<file path="src/rtl/sram_fifo_ctrl_if.sv">
// Stream and SRAM-strobe bundle for sram_fifo_ctrl.
// The master side is the producer/consumer plus the SRAM macro; the slave side is the controller.
interface sram_fifo_ctrl_if #(
    parameter int unsigned ADDR_WIDTH = 4,
    parameter int unsigned DATA_WIDTH = 4
);
    logic                  push;
    logic [DATA_WIDTH-1:0] push_data;
    logic                  pop;
    logic [DATA_WIDTH-1:0] pop_data;
    logic                  pop_valid;
    logic                  full;
    logic                  empty;
    logic                  almost_full;
    logic [ADDR_WIDTH:0]   count;
    logic                  overflow;
    logic                  underflow;
    logic                  mem_fault;
    logic                  mem_write;
    logic [ADDR_WIDTH-1:0] mem_write_addr;
    logic [DATA_WIDTH-1:0] mem_wr_data;
    logic                  mem_read;
    logic [ADDR_WIDTH-1:0] mem_read_addr;
    logic [DATA_WIDTH-1:0] mem_rd_data;
    logic                  mem_wr_done;
    logic                  mem_rd_done;

    modport master (
        output push, push_data, pop, mem_rd_data, mem_wr_done, mem_rd_done,
        input  pop_data, pop_valid, full, empty, almost_full, count,
               overflow, underflow, mem_fault,
               mem_write, mem_write_addr, mem_wr_data, mem_read, mem_read_addr
    );

    modport slave (
        input  push, push_data, pop, mem_rd_data, mem_wr_done, mem_rd_done,
        output pop_data, pop_valid, full, empty, almost_full, count,
               overflow, underflow, mem_fault,
               mem_write, mem_write_addr, mem_wr_data, mem_read, mem_read_addr
    );
endinterface

</file>
<file path="src/rtl/sram_fifo_ctrl.sv">
// FIFO controller in front of a single-clock SRAM: pointers, occupancy, status flags,
// one-cycle read return and a sticky check of the SRAM done handshake.
module sram_fifo_ctrl #(
    parameter int unsigned ADDR_WIDTH   = 4,
    parameter int unsigned DATA_WIDTH   = 4,
    parameter int unsigned AFULL_THRESH = 12
) (
    input  logic             clk,
    input  logic             rst,
    sram_fifo_ctrl_if.slave  bus
);
    localparam int unsigned DEPTH = 1 << ADDR_WIDTH;
    localparam int unsigned CNT_W = ADDR_WIDTH + 1;

    logic [ADDR_WIDTH-1:0] wr_ptr_q, wr_ptr_d;
    logic [ADDR_WIDTH-1:0] rd_ptr_q, rd_ptr_d;
    logic [CNT_W-1:0]      count_q, count_d;
    logic                  wr_pend_q, wr_pend_d;
    logic                  rd_pend_q, rd_pend_d;
    logic                  chk_en_q, chk_en_d;
    logic                  overflow_q, overflow_d;
    logic                  underflow_q, underflow_d;
    logic                  mem_fault_q, mem_fault_d;

    logic full_c;
    logic empty_c;
    logic push_acc_c;
    logic pop_acc_c;
    logic pop_valid_c;
    logic hs_err_c;

    // Acceptance from registered status; a pending read is dropped while in reset.
    always_comb begin
        full_c      = (count_q == CNT_W'(DEPTH));
        empty_c     = (count_q == CNT_W'(0));
        push_acc_c  = bus.push & ~full_c;
        pop_acc_c   = bus.pop & ~empty_c;
        pop_valid_c = rd_pend_q & bus.mem_rd_done & ~rst;
        hs_err_c    = chk_en_q & ((bus.mem_wr_done != wr_pend_q) |
                                  (bus.mem_rd_done != rd_pend_q));
    end

    always_comb begin
        wr_ptr_d    = wr_ptr_q;
        rd_ptr_d    = rd_ptr_q;
        count_d     = count_q;
        wr_pend_d   = push_acc_c;
        rd_pend_d   = pop_acc_c;
        chk_en_d    = 1'b1;
        overflow_d  = overflow_q  | (bus.push & full_c);
        underflow_d = underflow_q | (bus.pop & empty_c);
        mem_fault_d = mem_fault_q | hs_err_c;

        if (push_acc_c) begin
            wr_ptr_d = wr_ptr_q + ADDR_WIDTH'(1);
        end
        if (pop_acc_c) begin
            rd_ptr_d = rd_ptr_q + ADDR_WIDTH'(1);
        end
        case ({push_acc_c, pop_acc_c})
            2'b10:   count_d = count_q + CNT_W'(1);
            2'b01:   count_d = count_q - CNT_W'(1);
            default: count_d = count_q;
        endcase
    end

    always_ff @(posedge clk) begin
        if (rst) begin
            wr_ptr_q    <= '0;
            rd_ptr_q    <= '0;
            count_q     <= '0;
            wr_pend_q   <= 1'b0;
            rd_pend_q   <= 1'b0;
            chk_en_q    <= 1'b0;
            overflow_q  <= 1'b0;
            underflow_q <= 1'b0;
            mem_fault_q <= 1'b0;
        end else begin
            wr_ptr_q    <= wr_ptr_d;
            rd_ptr_q    <= rd_ptr_d;
            count_q     <= count_d;
            wr_pend_q   <= wr_pend_d;
            rd_pend_q   <= rd_pend_d;
            chk_en_q    <= chk_en_d;
            overflow_q  <= overflow_d;
            underflow_q <= underflow_d;
            mem_fault_q <= mem_fault_d;
        end
    end

    assign bus.full           = full_c;
    assign bus.empty          = empty_c;
    assign bus.almost_full    = (count_q >= CNT_W'(AFULL_THRESH));
    assign bus.count          = count_q;
    assign bus.overflow       = overflow_q;
    assign bus.underflow      = underflow_q;
    assign bus.mem_fault      = mem_fault_q;
    assign bus.pop_valid      = pop_valid_c;
    assign bus.pop_data       = pop_valid_c ? bus.mem_rd_data : DATA_WIDTH'(0);
    assign bus.mem_write      = push_acc_c;
    assign bus.mem_write_addr = wr_ptr_q;
    assign bus.mem_wr_data    = bus.push_data;
    assign bus.mem_read       = pop_acc_c;
    assign bus.mem_read_addr  = rd_ptr_q;
endmodule

</file>
<file path="src/flat_wrapper.sv">
// flat-port wrapper written by rule: the top's interface ports become plain ports
module sram_fifo_ctrl_flat 
#(
    parameter int unsigned ADDR_WIDTH   = 4,
    parameter int unsigned DATA_WIDTH   = 4,
    parameter int unsigned AFULL_THRESH = 12
)
  (clk, rst, bus_push, bus_push_data, bus_pop, bus_mem_rd_data, bus_mem_wr_done, bus_mem_rd_done, bus_pop_data, bus_pop_valid, bus_full, bus_empty, bus_almost_full, bus_count, bus_overflow, bus_underflow, bus_mem_fault, bus_mem_write, bus_mem_write_addr, bus_mem_wr_data, bus_mem_read, bus_mem_read_addr);
  sram_fifo_ctrl_if #(.ADDR_WIDTH(ADDR_WIDTH), .DATA_WIDTH(DATA_WIDTH)) bus_i ();
  input  logic clk;
  input  logic rst;
  input wire logic [$bits(bus_i.push)-1:0] bus_push;
  input wire logic [$bits(bus_i.push_data)-1:0] bus_push_data;
  input wire logic [$bits(bus_i.pop)-1:0] bus_pop;
  input wire logic [$bits(bus_i.mem_rd_data)-1:0] bus_mem_rd_data;
  input wire logic [$bits(bus_i.mem_wr_done)-1:0] bus_mem_wr_done;
  input wire logic [$bits(bus_i.mem_rd_done)-1:0] bus_mem_rd_done;
  output wire logic [$bits(bus_i.pop_data)-1:0] bus_pop_data;
  output wire logic [$bits(bus_i.pop_valid)-1:0] bus_pop_valid;
  output wire logic [$bits(bus_i.full)-1:0] bus_full;
  output wire logic [$bits(bus_i.empty)-1:0] bus_empty;
  output wire logic [$bits(bus_i.almost_full)-1:0] bus_almost_full;
  output wire logic [$bits(bus_i.count)-1:0] bus_count;
  output wire logic [$bits(bus_i.overflow)-1:0] bus_overflow;
  output wire logic [$bits(bus_i.underflow)-1:0] bus_underflow;
  output wire logic [$bits(bus_i.mem_fault)-1:0] bus_mem_fault;
  output wire logic [$bits(bus_i.mem_write)-1:0] bus_mem_write;
  output wire logic [$bits(bus_i.mem_write_addr)-1:0] bus_mem_write_addr;
  output wire logic [$bits(bus_i.mem_wr_data)-1:0] bus_mem_wr_data;
  output wire logic [$bits(bus_i.mem_read)-1:0] bus_mem_read;
  output wire logic [$bits(bus_i.mem_read_addr)-1:0] bus_mem_read_addr;
  assign bus_i.push = bus_push;
  assign bus_i.push_data = bus_push_data;
  assign bus_i.pop = bus_pop;
  assign bus_i.mem_rd_data = bus_mem_rd_data;
  assign bus_i.mem_wr_done = bus_mem_wr_done;
  assign bus_i.mem_rd_done = bus_mem_rd_done;
  assign bus_pop_data = bus_i.pop_data;
  assign bus_pop_valid = bus_i.pop_valid;
  assign bus_full = bus_i.full;
  assign bus_empty = bus_i.empty;
  assign bus_almost_full = bus_i.almost_full;
  assign bus_count = bus_i.count;
  assign bus_overflow = bus_i.overflow;
  assign bus_underflow = bus_i.underflow;
  assign bus_mem_fault = bus_i.mem_fault;
  assign bus_mem_write = bus_i.mem_write;
  assign bus_mem_write_addr = bus_i.mem_write_addr;
  assign bus_mem_wr_data = bus_i.mem_wr_data;
  assign bus_mem_read = bus_i.mem_read;
  assign bus_mem_read_addr = bus_i.mem_read_addr;
  sram_fifo_ctrl #(.ADDR_WIDTH(ADDR_WIDTH), .DATA_WIDTH(DATA_WIDTH), .AFULL_THRESH(AFULL_THRESH)) u_core (.clk(clk), .rst(rst), .bus(bus_i));
endmodule
</file>
<file path="config.mk">
export PLATFORM = ihp-sg13g2
export DESIGN_NAME = sram_fifo_ctrl_flat
export DESIGN_NICKNAME = d
export VERILOG_FILES = /design/src/rtl/sram_fifo_ctrl_if.sv /design/src/rtl/sram_fifo_ctrl.sv /design/src/flat_wrapper.sv
export SDC_FILE = /design/constraint.sdc
export NUM_CORES = 1
export LEC_CHECK = 0
export ABC_AREA = 1
export BUFFER_PORTS_ARGS = -buffer_cell sg13g2_buf_2
export CAP_MARGIN = 5
export CORE_MARGIN = 20
export CORE_UTILIZATION = 44
export DETAILED_ROUTE_END_ITERATION = 6
export HOLD_SLACK_MARGIN = 0.1
export PLACE_DENSITY = 0.79
export SYNTH_ARGS = -nofsm -noshare
export SYNTH_HDL_FRONTEND = slang
export SYNTH_SLANG_ARGS = --single-unit
</file>
<file path="constraint.sdc">
create_clock -name clk -period 0.9 [get_ports clk]
set_input_delay 0.135 -clock clk [delete_from_list [all_inputs] [get_ports clk]]
set_output_delay 0.135 -clock clk [all_outputs]
set_load 0.01 [all_outputs]
</file>
[Word level (Yosys, flattened, before mapping)]
Cells that the tools add are included.
Cells by class
  add/subtract/negate cells: 4
  magnitude comparators: 1
  equal/unequal tests: 5
  muxes and demuxes: 3
  bitwise logic cells: 14
  reduce and logical (&&, ||, !) cells: 2
Operators by type and width (number)
  one-hot mux 5 bit (2 select lines): 1
  adder 4 x 1 -> 4 bit, second input constant: 2
  bitwise AND 1 bit: 7
  adder 5 x 1 -> 5 bit, second input constant: 1
  equality test 5 bit, second input constant: 1
  greater-or-equal comparator 5 x 4 -> 1 bit, second input constant: 1
  logical NOT 5 bit: 1
  subtractor 5 x 1 -> 5 bit, second input constant: 1
  2-to-1 mux 4 bit: 1
  OR 1 bit: 4
  NOT 1 bit: 3
  equality test 2 x 1 -> 1 bit, second input constant: 1
  equality test 2 bit, second input constant: 1
  != test 1 bit: 2
  nonzero test 2 bit: 1
  2-to-1 mux 1 bit: 1
Storage, ports and cells
  flip-flop bits (word level): 19
  input bits: 14
  output and inout bits: 30
  word-level logic and storage cells: 38

[Longest topological paths before layout]
Gate-level depths: netlist of the first run.
  depth in word-level cells: 5
  mapped depth: 11
  gate-level depth less buffers: 11

[Worst setup path after synthesis of the first run]
OpenSTA, ideal clock, no wires.
  kind: flip-flop to flip-flop
  start point: reg u_core.count_q[2] (netlist: u_core.bus.count[2])
  end point: reg u_core.rd_ptr_q[3] (netlist: u_core.bus.mem_read_addr[3])
  library setup time: 0.123 ns
  arrival time: 0.942 ns
  data required time: 0.777 ns
  path slack: -0.165 ns
  cell stages (with the launch flop): 11
  path buffers: 0
  period minus slack after synthesis: 1.065 ns
  cells stage by stage: dfrbpq_1 > nor2_2 > nand2_2 > nor2b_2 > nor2b_2 > nand2_1 > nor2b_2 > nand2_1 > inv_1 > o21ai_1 > a21oi_1
On the way
  longest elaborated chain between the ends: 3
RTL lines
  start, declared: RTL line sram_fifo_ctrl.sv:17  | logic [CNT_W-1:0] count_q, count_d;
  start signal, assigned: RTL line sram_fifo_ctrl.sv:81  | count_q <= count_d;
  logical NOT 5 bit: RTL line sram_fifo_ctrl.sv:35  | empty_c = (count_q == CNT_W'(0));
  net bus_empty: RTL line flat_wrapper.sv:21  | output wire logic [$bits(bus_i.empty)-1:0] bus_empty;
  NOT 1 bit: RTL line sram_fifo_ctrl.sv:37  | pop_acc_c = bus.pop & ~empty_c;
  bitwise AND 1 bit: RTL line sram_fifo_ctrl.sv:37
  net bus_mem_read: RTL line flat_wrapper.sv:30  | output wire logic [$bits(bus_i.mem_read)-1:0] bus_mem_read;
  end signal, assigned: RTL line sram_fifo_ctrl.sv:80  | rd_ptr_q <= rd_ptr_d;
  end, declared: RTL line sram_fifo_ctrl.sv:16  | logic [ADDR_WIDTH-1:0] rd_ptr_q, rd_ptr_d;
The timed path passes the listed nets, and every way through them passes these cells.
A chain may end at the register's enable or synchronous reset.

[Final worst setup path of the first run]
  start point: reg u_core.count_q[0] (netlist: u_core.bus.count[0])
  end point: reg u_core.count_q[1] (netlist: u_core.bus.count[1])
On the way
  longest elaborated chain between the ends: 5
  elaborated cells between the ends (all ways): 12
  those cells by class: add/sub (2); eq/ne (3); mux (1); bitwise (4); reduce/logical (2)
RTL lines
  equality test 5 bit or logical NOT 5 bit (tied branches): RTL line sram_fifo_ctrl.sv:34, sram_fifo_ctrl.sv:35
  NOT 1 bit (on tied branches): RTL line sram_fifo_ctrl.sv:36, sram_fifo_ctrl.sv:37
  bitwise AND 1 bit (on tied branches): RTL line sram_fifo_ctrl.sv:36, sram_fifo_ctrl.sv:37
  equality test 2 x 1 -> 1 bit or equality test 2 bit (tied branches): RTL line sram_fifo_ctrl.sv:60  | case ({push_acc_c, pop_acc_c})
  one-hot mux 5 bit (2 select lines) or nonzero test 2 bit (tied branches)
Parallel ways exist; a longest one is shown, timed or not.

==> flow_metrics.tcl, run 1 <==
set metrics [dict create \
    status "complete, but fails checks" \
    violations "setup timing" \
    grt-ovfl-total 0 \
    dr_wl_metal3_um 1730 \
    start_kind "flop" \
    clkTransAtPathRegs_ns 0.06 \
    synth_cell_types 21 \
    grt_max_degree 8 \
    synth-seq-cells 19 \
    clkPwrFrac 0.155 \
    grt_pass1_wl_um 6620 \
    p_per_area_nw_per_um2 762 \
    tightest_slew_ns 0.198 \
    coreArea_um2 3540 \
    first_global_vias 1059 \
    setup_violations 19 \
    p_int_mw 1.62 \
    whs_ns 0.117 \
    finalCriticalPeriod_ns 1.17 \
    path_max_fanout 5 \
    numClockSinks 19 \
    numCtsBuffers 5 \
    comb_power_share 0.248 \
    maxSlewViolCount 0 \
    reg2reg_depth 10 \
    arrival_ns 1.25 \
    wl_metal2_um 2540 \
    finalCritPeriodShare 1.30 \
    post-route-util 0.783 \
    finalSetupTns_ns -3.22 \
    drc 0 \
    avgSynthCellArea_um2 15.4 \
    routabilityCongestion 0.531 \
    synth_cells 113 \
    h-tree-depth 2 \
    clock_latency_ns 0.20 \
    cp_slowest_cell "dfrbpq_2" \
    ioPinCount 44 \
    fanout_violations 0 \
    hp-start "rst" \
    grt_usage 0.0582 \
    switchingPower_mw 0.485 \
    post-dp-hpwl_um 3210 \
    cap_violations 0 \
    vias_per_cell 4.83 \
    max_stage_delay_ns 0.20 \
    critical_path_class "flop to flop" \
    drt_iter0_drc 80 \
    die_w_um 103 \
    yosysWarnings 1 \
    seq_area_frac_synth 0.536 \
    syn-cell-area_um2 1740 \
    irDropWorstVdd_mv 8.10 \
    wl_metal4_um 224 \
    seqPwrFrac 0.597 \
    nets 227 \
    max_freq_mhz 852 \
    dieArea_um2 10600 \
    rrSetupSlack_ns -0.27 \
    holdPathStages 2 \
    rr_endpoint "u_core.bus.count[1]" \
    whs_endpoint "u_core.chk_en_q" \
    setup_ws_ns -0.273 \
    start_util 0.491 \
    route.vias.total 1034 \
    area_growth_pct 59.5 \
    clockBufferDepth 2 \
    antenna_found_initial 0 \
    wl_per_cell_um 21.0 \
    cts_tree "done" \
    wirelength_um 4490 \
    fin_skew_ns 0.00890 \
    numPortBuffers 35 \
    required_ns 0.98 \
    worstSetupEndpointType "flop" \
    clock-root-buffer "buf_2" \
    drtPass1Iterations 4 \
    drive_gt1_frac 0.458 \
    startpoint "u_core.bus.count[0]" \
    swShare 0.230 \
    ant_nets 0 \
    rr_startpoint "u_core.bus.count[0]" \
    relSlewSlack 0.921 \
    rows 15 \
    hold_viol 0 \
    antenna_cells 0 \
    hp-class "primary input to flop" \
    taps 0 \
    chipHeight_um 103 \
    rsz0062_at_grt "true" \
    leakage_nw 67.1 \
    crit_path_cell_trace "nor2_2, nand2_2, nor2b_2, nor2b_2, inv_4, nand2_2, buf_1, buf_1, mux2_2, a21oi_1" \
]
-- worst max-delay path: cells and delay by family (launching register included) --
family | cells | cell delay [ns]
compound gates | 1 | 0.06
mux | 1 | 0.13
buf+inv | 3 | 0.19
flops | 1 | 0.20
simple gates | 5 | 0.48
-- kinds of logic after synthesis --
family          Yosys count  share of synthesized area
mux                       1                     0.0115
compound gates           13                     0.0679
xor+xnor                  2                     0.0167
buf+inv                  18                     0.0658
simple gates             59                      0.298
flops                    19                      0.536
other cells               1                    0.00418
-- Yosys cell counts --
cell      count  area share
nor3_1        8       0.042
o21ai_1       5       0.026
tiehi         1      0.0042
nand3b_1      1      0.0073
inv_2         1      0.0042
nand4_1       1      0.0063
nand3_1       5       0.026
nor2_2        2       0.013
nor2b_1       7       0.037
xor2_1        2       0.017
and2_1        1      0.0052
dfrbpq_1     19        0.54
buf_1         5       0.021
a21oi_1       8       0.042
inv_1        11       0.034
nand2_1      13       0.054
mux2_2        1       0.011
nand2_2       5       0.031
nor2b_2       3       0.022
inv_4         1      0.0063
nor2_1       13       0.054
-- state kept, by name, indices dropped and copies added, names as in the netlist --
| name | flops |
|---|---|
| u_core.bus.count | 5 |
| u_core.bus.mem_fault | 1 |
| u_core.bus.mem_read_addr | 4 |
| u_core.bus.mem_write_addr | 4 |
| u_core.bus.overflow | 1 |
| u_core.bus.underflow | 1 |
| u_core.chk_en_q | 1 |
| u_core.rd_pend_q | 1 |
| u_core.wr_pend_q | 1 |
-- per-layer routing --
layer   up-vias  share of wire  global-route usage
Metal1      550              -                   -
Metal2      459           0.56               0.158
Metal3       25           0.38              0.0793
Metal4        0          0.050             0.00727
Metal5        -              0                   0
-- area by class of cell --
cell class / count / area, um^2
flip-flops and latches: 19 / 940
multi-input cells: 75 / 800
fillers: 164 / 769
repair buffers: 80 / 733
tie cells: 19 / 138
inverters: 13 / 92.5
clock buffers: 7 / 59.9
clock inverters: 1 / 5.44
-- cell usage in the layout, fill, tap and decap left out, types with 3 or more instances in the layout --
master / n
nand2_1: 7
inv_1: 6
nor2b_2: 7
a21oi_1: 6
nor2b_1: 3
buf_8: 4
dfrbpq_2: 5
buf_2: 45
dfrbpq_1: 14
nor2_2: 5
nand2_2: 11
nor3_2: 8
buf_1: 36
tiehi: 19
inv_2: 6
nand3_1: 5
o21ai_1: 5
nor2_1: 10
-- power groups by stage --
stage	registers (mW)	logic, mW	clock network, mW
2_1_floorplan	1.29	0.199	0
4_1_cts	1.26	0.452	0.333
3_5_place_dp	1.28	0.399	0
5_1_grt	1.26	0.573	0.369
6_report	1.26	0.524	0.327
3_3_place_gp	1.27	0.384	0
-- how the worst max path moves through the flow --
stage	endpoint	slack [ns]	cells past startpoint
2_1_floorplan	u_core.bus.count[2]	-0.12	9
3_3_place_gp	u_core.bus.count[3]	-0.14	10
3_5_place_dp	u_core.bus.count[3]	-0.18	10
4_1_cts	bus_mem_write	-0.19	6
5_1_grt	u_core.bus.count[3]	-0.35	11
6_report	u_core.bus.count[1]	-0.27	10
-- per-stage QoR --
step           cells  area, um^2  power (mW)  setup WS (ns)
6_report         214        2770        2.11         -0.273
5_1_grt          214        2770        2.20         -0.346
4_1_cts          214        2630        2.04         -0.192
3_5_place_dp     189        2380        1.67         -0.181
3_3_place_gp     189        2380        1.66         -0.137
2_1_floorplan    131        1890        1.49         -0.123
-- repair_timing --
| item | CTS | global route |
|---|---|---|
| pin swaps | 10 | 12 |
| endpoints found under the setup margin | 21 | 26 |
| setup buffers | 21 | 8 |
| hold buffers | 0 | 0 |
| resized for setup | 13 | 28 |
Note: power is estimated with default switching activity, not from simulation.
==> run 2, diff against run 1 <==
--- a/config.mk
+++ b/config.mk
@@ -6,7 +6,7 @@
 export NUM_CORES = 1
 export LEC_CHECK = 0
 export ABC_AREA = 1
-export BUFFER_PORTS_ARGS = -buffer_cell sg13g2_buf_2
+export BUFFER_PORTS_ARGS = -buffer_cell sg13g2_buf_4
 export CAP_MARGIN = 5
 export CORE_MARGIN = 20
 export CORE_UTILIZATION = 44
==> run 2 against run 1 <==
Net effect:
- critical endpoint is now u_core.bus.count[3]
- largest cell class is now buffers
- the flow still finishes with violations (setup timing)
- flip-flop and latch count stayed put
- cell area is 9.2% higher
- clock skew is 0.0040 ns higher
- critical path type unchanged
- core utilization is 7.2 points higher
==> flow_metrics.tcl, run 2 (same netlist as run 1, synthesis figures left out) <==
set metrics [dict create \
    status "complete, but fails checks" \
    violations "setup timing" \
    maxSlewViolCount 0 \
    start_kind "flop" \
    h-tree-depth 2 \
    rrSetupSlack_ns -0.20 \
    largest_register_ffs 5 \
    rows 15 \
    route.vias.total 1064 \
    start_util 0.491 \
    grt_pass1_wl_um 6910 \
    wirelength_um 4510 \
    grt_max_degree 7 \
    tightest_slew_ns 0.176 \
    irDropWorstVdd_mv 7.49 \
    layout_common_cells "buf_1 (35), buf_4 (30), tiehi (19)" \
    relSlewSlack 0.930 \
    path_max_fanout 3 \
    fin_skew_ns 0.0129 \
    rr_startpoint "u_core.bus.count[1]" \
    clkPwrFrac 0.153 \
    nets 228 \
    fin_area_um2 3020 \
    switchingPower_mw 0.500 \
    critical_path_class "flop to flop" \
    startpoint "u_core.bus.count[1]" \
    drive_gt1_frac 0.493 \
    wl_metal2_um 2730 \
    worstSetupEndpointType "flop" \
    swShare 0.231 \
    arrival_ns 1.18 \
    numClockSinks 19 \
    setup_violations 17 \
    first_global_vias 1090 \
    finalSetupTns_ns -2.10 \
    clock-root-buffer "buf_2" \
    fanout_violations 0 \
    post-route-util 0.854 \
    die_w_um 103 \
    grt_usage 0.0598 \
    grt-ovfl-total 0 \
    finalCritPeriodShare 1.22 \
    comb_power_share 0.267 \
    clkTransAtPathRegs_ns 0.06 \
    required_ns 0.98 \
    p_int_mw 1.67 \
    post-dp-hpwl_um 3220 \
    drc 0 \
    ant_nets 0 \
    chipHeight_um 103 \
    setup_ws_ns -0.200 \
    hp-class "primary input to flop" \
    drtPass1Iterations 4 \
    dieArea_um2 10600 \
    finalCriticalPeriod_ns 1.10 \
    crit_end "u_core.bus.count[3]" \
    cts_tree "done" \
    rsz0062_at_grt "true" \
    taps 0 \
    place_area_um2 2570 \
    clock_latency_ns 0.20 \
    dr_wl_metal3_um 1750 \
    antenna_found_initial 0 \
    max_freq_mhz 909 \
    hold_viol 0 \
    p_per_area_nw_per_um2 716 \
    reg2reg_depth 10 \
    wl_per_cell_um 21.0 \
    layout_commonest_cell "buf_1" \
    area_growth_pct 74.1 \
    leakage_nw 61.1 \
    ioPinCount 44 \
    routabilityCongestion 0.528 \
    rr_endpoint "u_core.bus.count[3]" \
    antenna_cells 0 \
    clockBufferDepth 2 \
    vias_per_cell 4.95 \
    numCtsBuffers 5 \
    wl_metal4_um 32 \
    coreArea_um2 3540 \
    seqPwrFrac 0.580 \
    numPortBuffers 35 \
    cap_violations 0 \
    drt_iter0_drc 53 \
]
==> run 2: cell types whose count changed in the layout (fill, tap and decap cells not counted), sizes merged <==
cell | previous run | this run
dlygate4sd3 | 0 | 2
buf | 87 | 86
==> run 2: metrics by stage <==
| step | setup WS [ns] | instances | hold WS [ns] | power, mW |
|---|---|---|---|---|
| 6_report | -0.200 | 215 | 0.122 | 2.17 |
| 5_1_grt | -0.271 | 215 | 0.110 | 2.25 |
| 4_1_cts | -0.141 | 213 | 0.116 | 2.11 |
| 3_5_place_dp | -0.143 | 189 | 0.270 | 1.73 |
| 3_3_place_gp | -0.102 | 189 | 0.270 | 1.71 |
| 2_1_floorplan | -0.123 | 131 | 0.194 | 1.49 |
==> run 2: worst min-delay path by stage <==
| stage | startpoint | endpoint | slack [ns] | cells after the start |
|---|---|---|---|---|
| 5_1_grt | rst | u_core.chk_en_q | 0.11 | 2 |
| 3_3_place_gp | bus_push_data[0] | bus_mem_wr_data[0] | 0.27 | 0 |
| 3_5_place_dp | bus_push_data[0] | bus_mem_wr_data[0] | 0.27 | 0 |
| 4_1_cts | rst | u_core.chk_en_q | 0.12 | 2 |
| 6_report | rst | u_core.chk_en_q | 0.12 | 2 |
| 2_1_floorplan | rst | u_core.bus.mem_write_addr[3] | 0.19 | 1 |
==> run 2: layout make-up <==
type / instances / area [um^2]
Sequential cell: 19 / 942
Clock buffer: 7 / 59.9
Clock inverter: 1 / 5.44
Fill cell: 131 / 515
Inverter: 13 / 98.0
Tie cell: 19 / 138
Timing Repair Buffer: 81 / 954
Multi-Input combinational cell: 75 / 826
==> run 2: metal layers <==
metal / GRT usage / vias to the layer above / share of wire
Metal5: 0 / - / 0
Metal4: 0.000909 / 0 / 0.0071
Metal3: 0.0834 / 13 / 0.39
Metal2: 0.166 / 497 / 0.60
Metal1: - / 554 / -
==> run 2: power by group through the flow <==
| stage | Sequential, mW | Clock, mW | Combinational, mW |
|---|---|---|---|
| after floorplan | 1.29 | 0 | 0.199 |
| after global placement | 1.27 | 0 | 0.437 |
| after detailed placement | 1.27 | 0 | 0.454 |
| after CTS | 1.25 | 0.337 | 0.522 |
| after global routing | 1.26 | 0.370 | 0.624 |
| final | 1.26 | 0.330 | 0.579 |
==> run 2: critical path, stage by stage, from the launching register on <==
cell      delay (ns)
dfrbpq_2        0.20
nor2_2          0.09
buf_1           0.09
buf_1           0.07
buf_1           0.08
nand3_1         0.13
nand2_1         0.11
nand3_1         0.08
nand2_1         0.04
nand2_1         0.05
nor2b_1         0.05
==> run 2: timing repair <==
| action | in CTS | in global routing |
|---|---|---|
| setup buffers | 15 | 4 |
| hold buffers | 2 | 0 |
| endpoints found under the hold margin | 3 | 0 |
| endpoints found under the setup margin | 21 | 25 |
| resized for setup | 14 | 37 |
| pin swaps | 9 | 13 |
==> run 3, diff against run 2 <==
--- a/config.mk
+++ b/config.mk
@@ -8,7 +8,7 @@
 export ABC_AREA = 1
 export BUFFER_PORTS_ARGS = -buffer_cell sg13g2_buf_4
 export CAP_MARGIN = 5
-export CORE_MARGIN = 20
+export CORE_MARGIN = 30
 export CORE_UTILIZATION = 44
 export DETAILED_ROUTE_END_ITERATION = 6
 export HOLD_SLACK_MARGIN = 0.1
==> run 3 against run 2 <==
Net effect:
- the flow still finishes with violations (setup timing)
- wire length up 8.5%
- via count up 1.8%
- clock power down 2%
- combinational power down 5.0%
- count of clock-buffer cells in the layout unchanged
- non-clock buffer count up 4
- sequential power about the same
- core utilization down 6.7 points
- total power down 1.7%
- hold slack better by 0.0047 ns
- cell area down 1.7%
==> flow_metrics.tcl, run 3 (same netlist as run 1, synthesis figures left out) <==
set metrics [dict create \
    setup_violations 18 \
    vias_per_cell 4.95 \
    crit_path_cell_trace "nor2_2, nand2_2, nor2b_2, nor2b_2, inv_4, nand2_2, buf_2, nor3_2, nand2_1, a21oi_2" \
    clkTransAtPathRegs_ns 0.07 \
    irDropWorstVdd_mv 5.27 \
    wirelength_um 4900 \
    rr_startpoint "u_core.bus.count[0]" \
    layout_commonest_cell "buf_1" \
    critPathBufInv 2 \
    start_util 0.460 \
    violations "setup timing" \
    cts_tree "done" \
    startpoint "u_core.bus.count[0]" \
    grt_pass1_wl_um 7180 \
    place_ws_ns -0.149 \
    largest_register_ffs 5 \
    area_growth_pct 71.1 \
    fin_area_um2 2970 \
    max_freq_mhz 872 \
    cp_top_family "simple AND/OR/NAND/NOR gates" \
    drc 0 \
    grt_max_degree 8 \
    antenna_cells 0 \
    route.vias.total 1083 \
    clock-root-buffer "buf_2" \
    leakage_nw 76.5 \
    maxSlewViolCount 0 \
    cts-hold-fix-buffers 0 \
    grt_usage 0.0421 \
    max_stage_delay_ns 0.20 \
    whs_ns 0.127 \
    finalCritPeriodShare 1.27 \
    clockBufferDepth 2 \
    die_w_um 123 \
    place_area_um2 2560 \
    first_global_vias 1103 \
    numClockSinks 19 \
    drive_gt1_frac 0.447 \
    relSlewSlack 0.924 \
    h-tree-depth 2 \
    hp-class "primary input to flop" \
    drtPass1Iterations 4 \
    setup_ws_ns -0.247 \
    nets 232 \
    grt-ovfl-total 0 \
    layout_common_cells "buf_1 (42), buf_4 (32), tiehi (19)" \
    drt_iter0_drc 67 \
    wl_per_cell_um 22.4 \
    cap_violations 0 \
    numPortBuffers 35 \
    antenna_found_initial 0 \
    fin_skew_ns 0.0149 \
    taps 0 \
    coreArea_um2 3770 \
    rsz0062_at_grt "true" \
    path_max_fanout 6 \
    numCtsBuffers 5 \
    cp_slowest_cell "dfrbpq_2" \
    status "complete, but fails checks" \
    routabilityCongestion 0.561 \
    finalCriticalPeriod_ns 1.15 \
    ioPinCount 44 \
    fanout_violations 0 \
    clock_latency_ns 0.19 \
    critical_path_class "flop to flop" \
    tightest_slew_ns 0.191 \
    fin_cells 219 \
    required_ns 0.97 \
    dieArea_um2 15100 \
    hold_viol 0 \
    chipHeight_um 123 \
    worstSetupEndpointType "flop" \
    ant_nets 0 \
    arrival_ns 1.22 \
    start_kind "flop" \
    placed_cells 188 \
    fill_cells 156 \
    p_per_area_nw_per_um2 717 \
    hp-start "bus_push" \
    post-dp-hpwl_um 3580 \
    rows 16 \
]
[run 3: changes by cell type in the layout (fill, tap and decap cells not counted), moves of 2 or more]
cell and change:
a21oi_2 -2, nor3_1 +2, buf_1 +7, nor3_2 -2
buf_4 +2, dlygate4sd3_1 -2, inv_2 -2, buf_8 -3
a21oi_1 +2
[run 3: what timing repair did]
action                                  4_1_cts  5_1_grt
endpoints found under the setup margin       20       23
pin swaps                                    10       16
resized for setup                            20       22
setup buffers                                18       10
[run 3: final timing paths]
| check | end | slack [ns] | cells past startpoint |
|---|---|---|---|
| setup / recovery | u_core.bus.count[4] | -0.25 | 10 |
| hold / removal | u_core.bus.overflow | 0.13 | 3 |
| setup reg to reg | u_core.bus.count[4] | -0.25 | 10 |
| hold reg to reg | u_core.bus.mem_fault | 0.30 | 2 |
[run 3: where the power goes]
group / switching (mW) / internal (mW) / total (mW)
logic: 0.263 / 0.287 / 0.550
clock network: 0.185 / 0.139 / 0.324
registers: 0.0284 / 1.23 / 1.26
total: 0.476 / 1.65 / 2.13
[run 3: per-stage QoR]
stage / TNS [ns] / util / total power, mW
3_5_place_dp: -0.848 / 0.679 / 1.73
3_3_place_gp: -0.431 / 0.679 / 1.71
6_report: -2.14 / 0.787 / 2.13
5_1_grt: -3.76 / 0.787 / 2.22
4_1_cts: -1.33 / 0.753 / 2.09
2_1_floorplan: -0.590 / - / 1.49
[run 3: cell type report]
class | count | area [um^2] | area share
Clock buffer | 7 | 59.9 | 0.0202
Timing Repair Buffer | 85 | 931 | 0.313
Sequential cell | 19 | 940 | 0.316
Clock inverter | 1 | 5.44 | 0.00183
Multi-Input combinational cell | 75 | 797 | 0.268
Inverter | 13 | 99.8 | 0.0336
Tie cell | 19 | 138 | 0.0464
[run 3: tightest hold or removal path: stages]
cell and delay [ns]:
buf_4 0.06, a21oi_2 0.06, nor2_1 0.03
[run 3: layer usage]
metal	wire length (um)	share of wire	vias up	GRT usage
Metal3	2050	0.42	31	0.0667
Metal2	2690	0.55	490	0.105
Metal5	0	0	-	0
Metal1	-	-	562	-
Metal4	154	0.031	0	0.000596
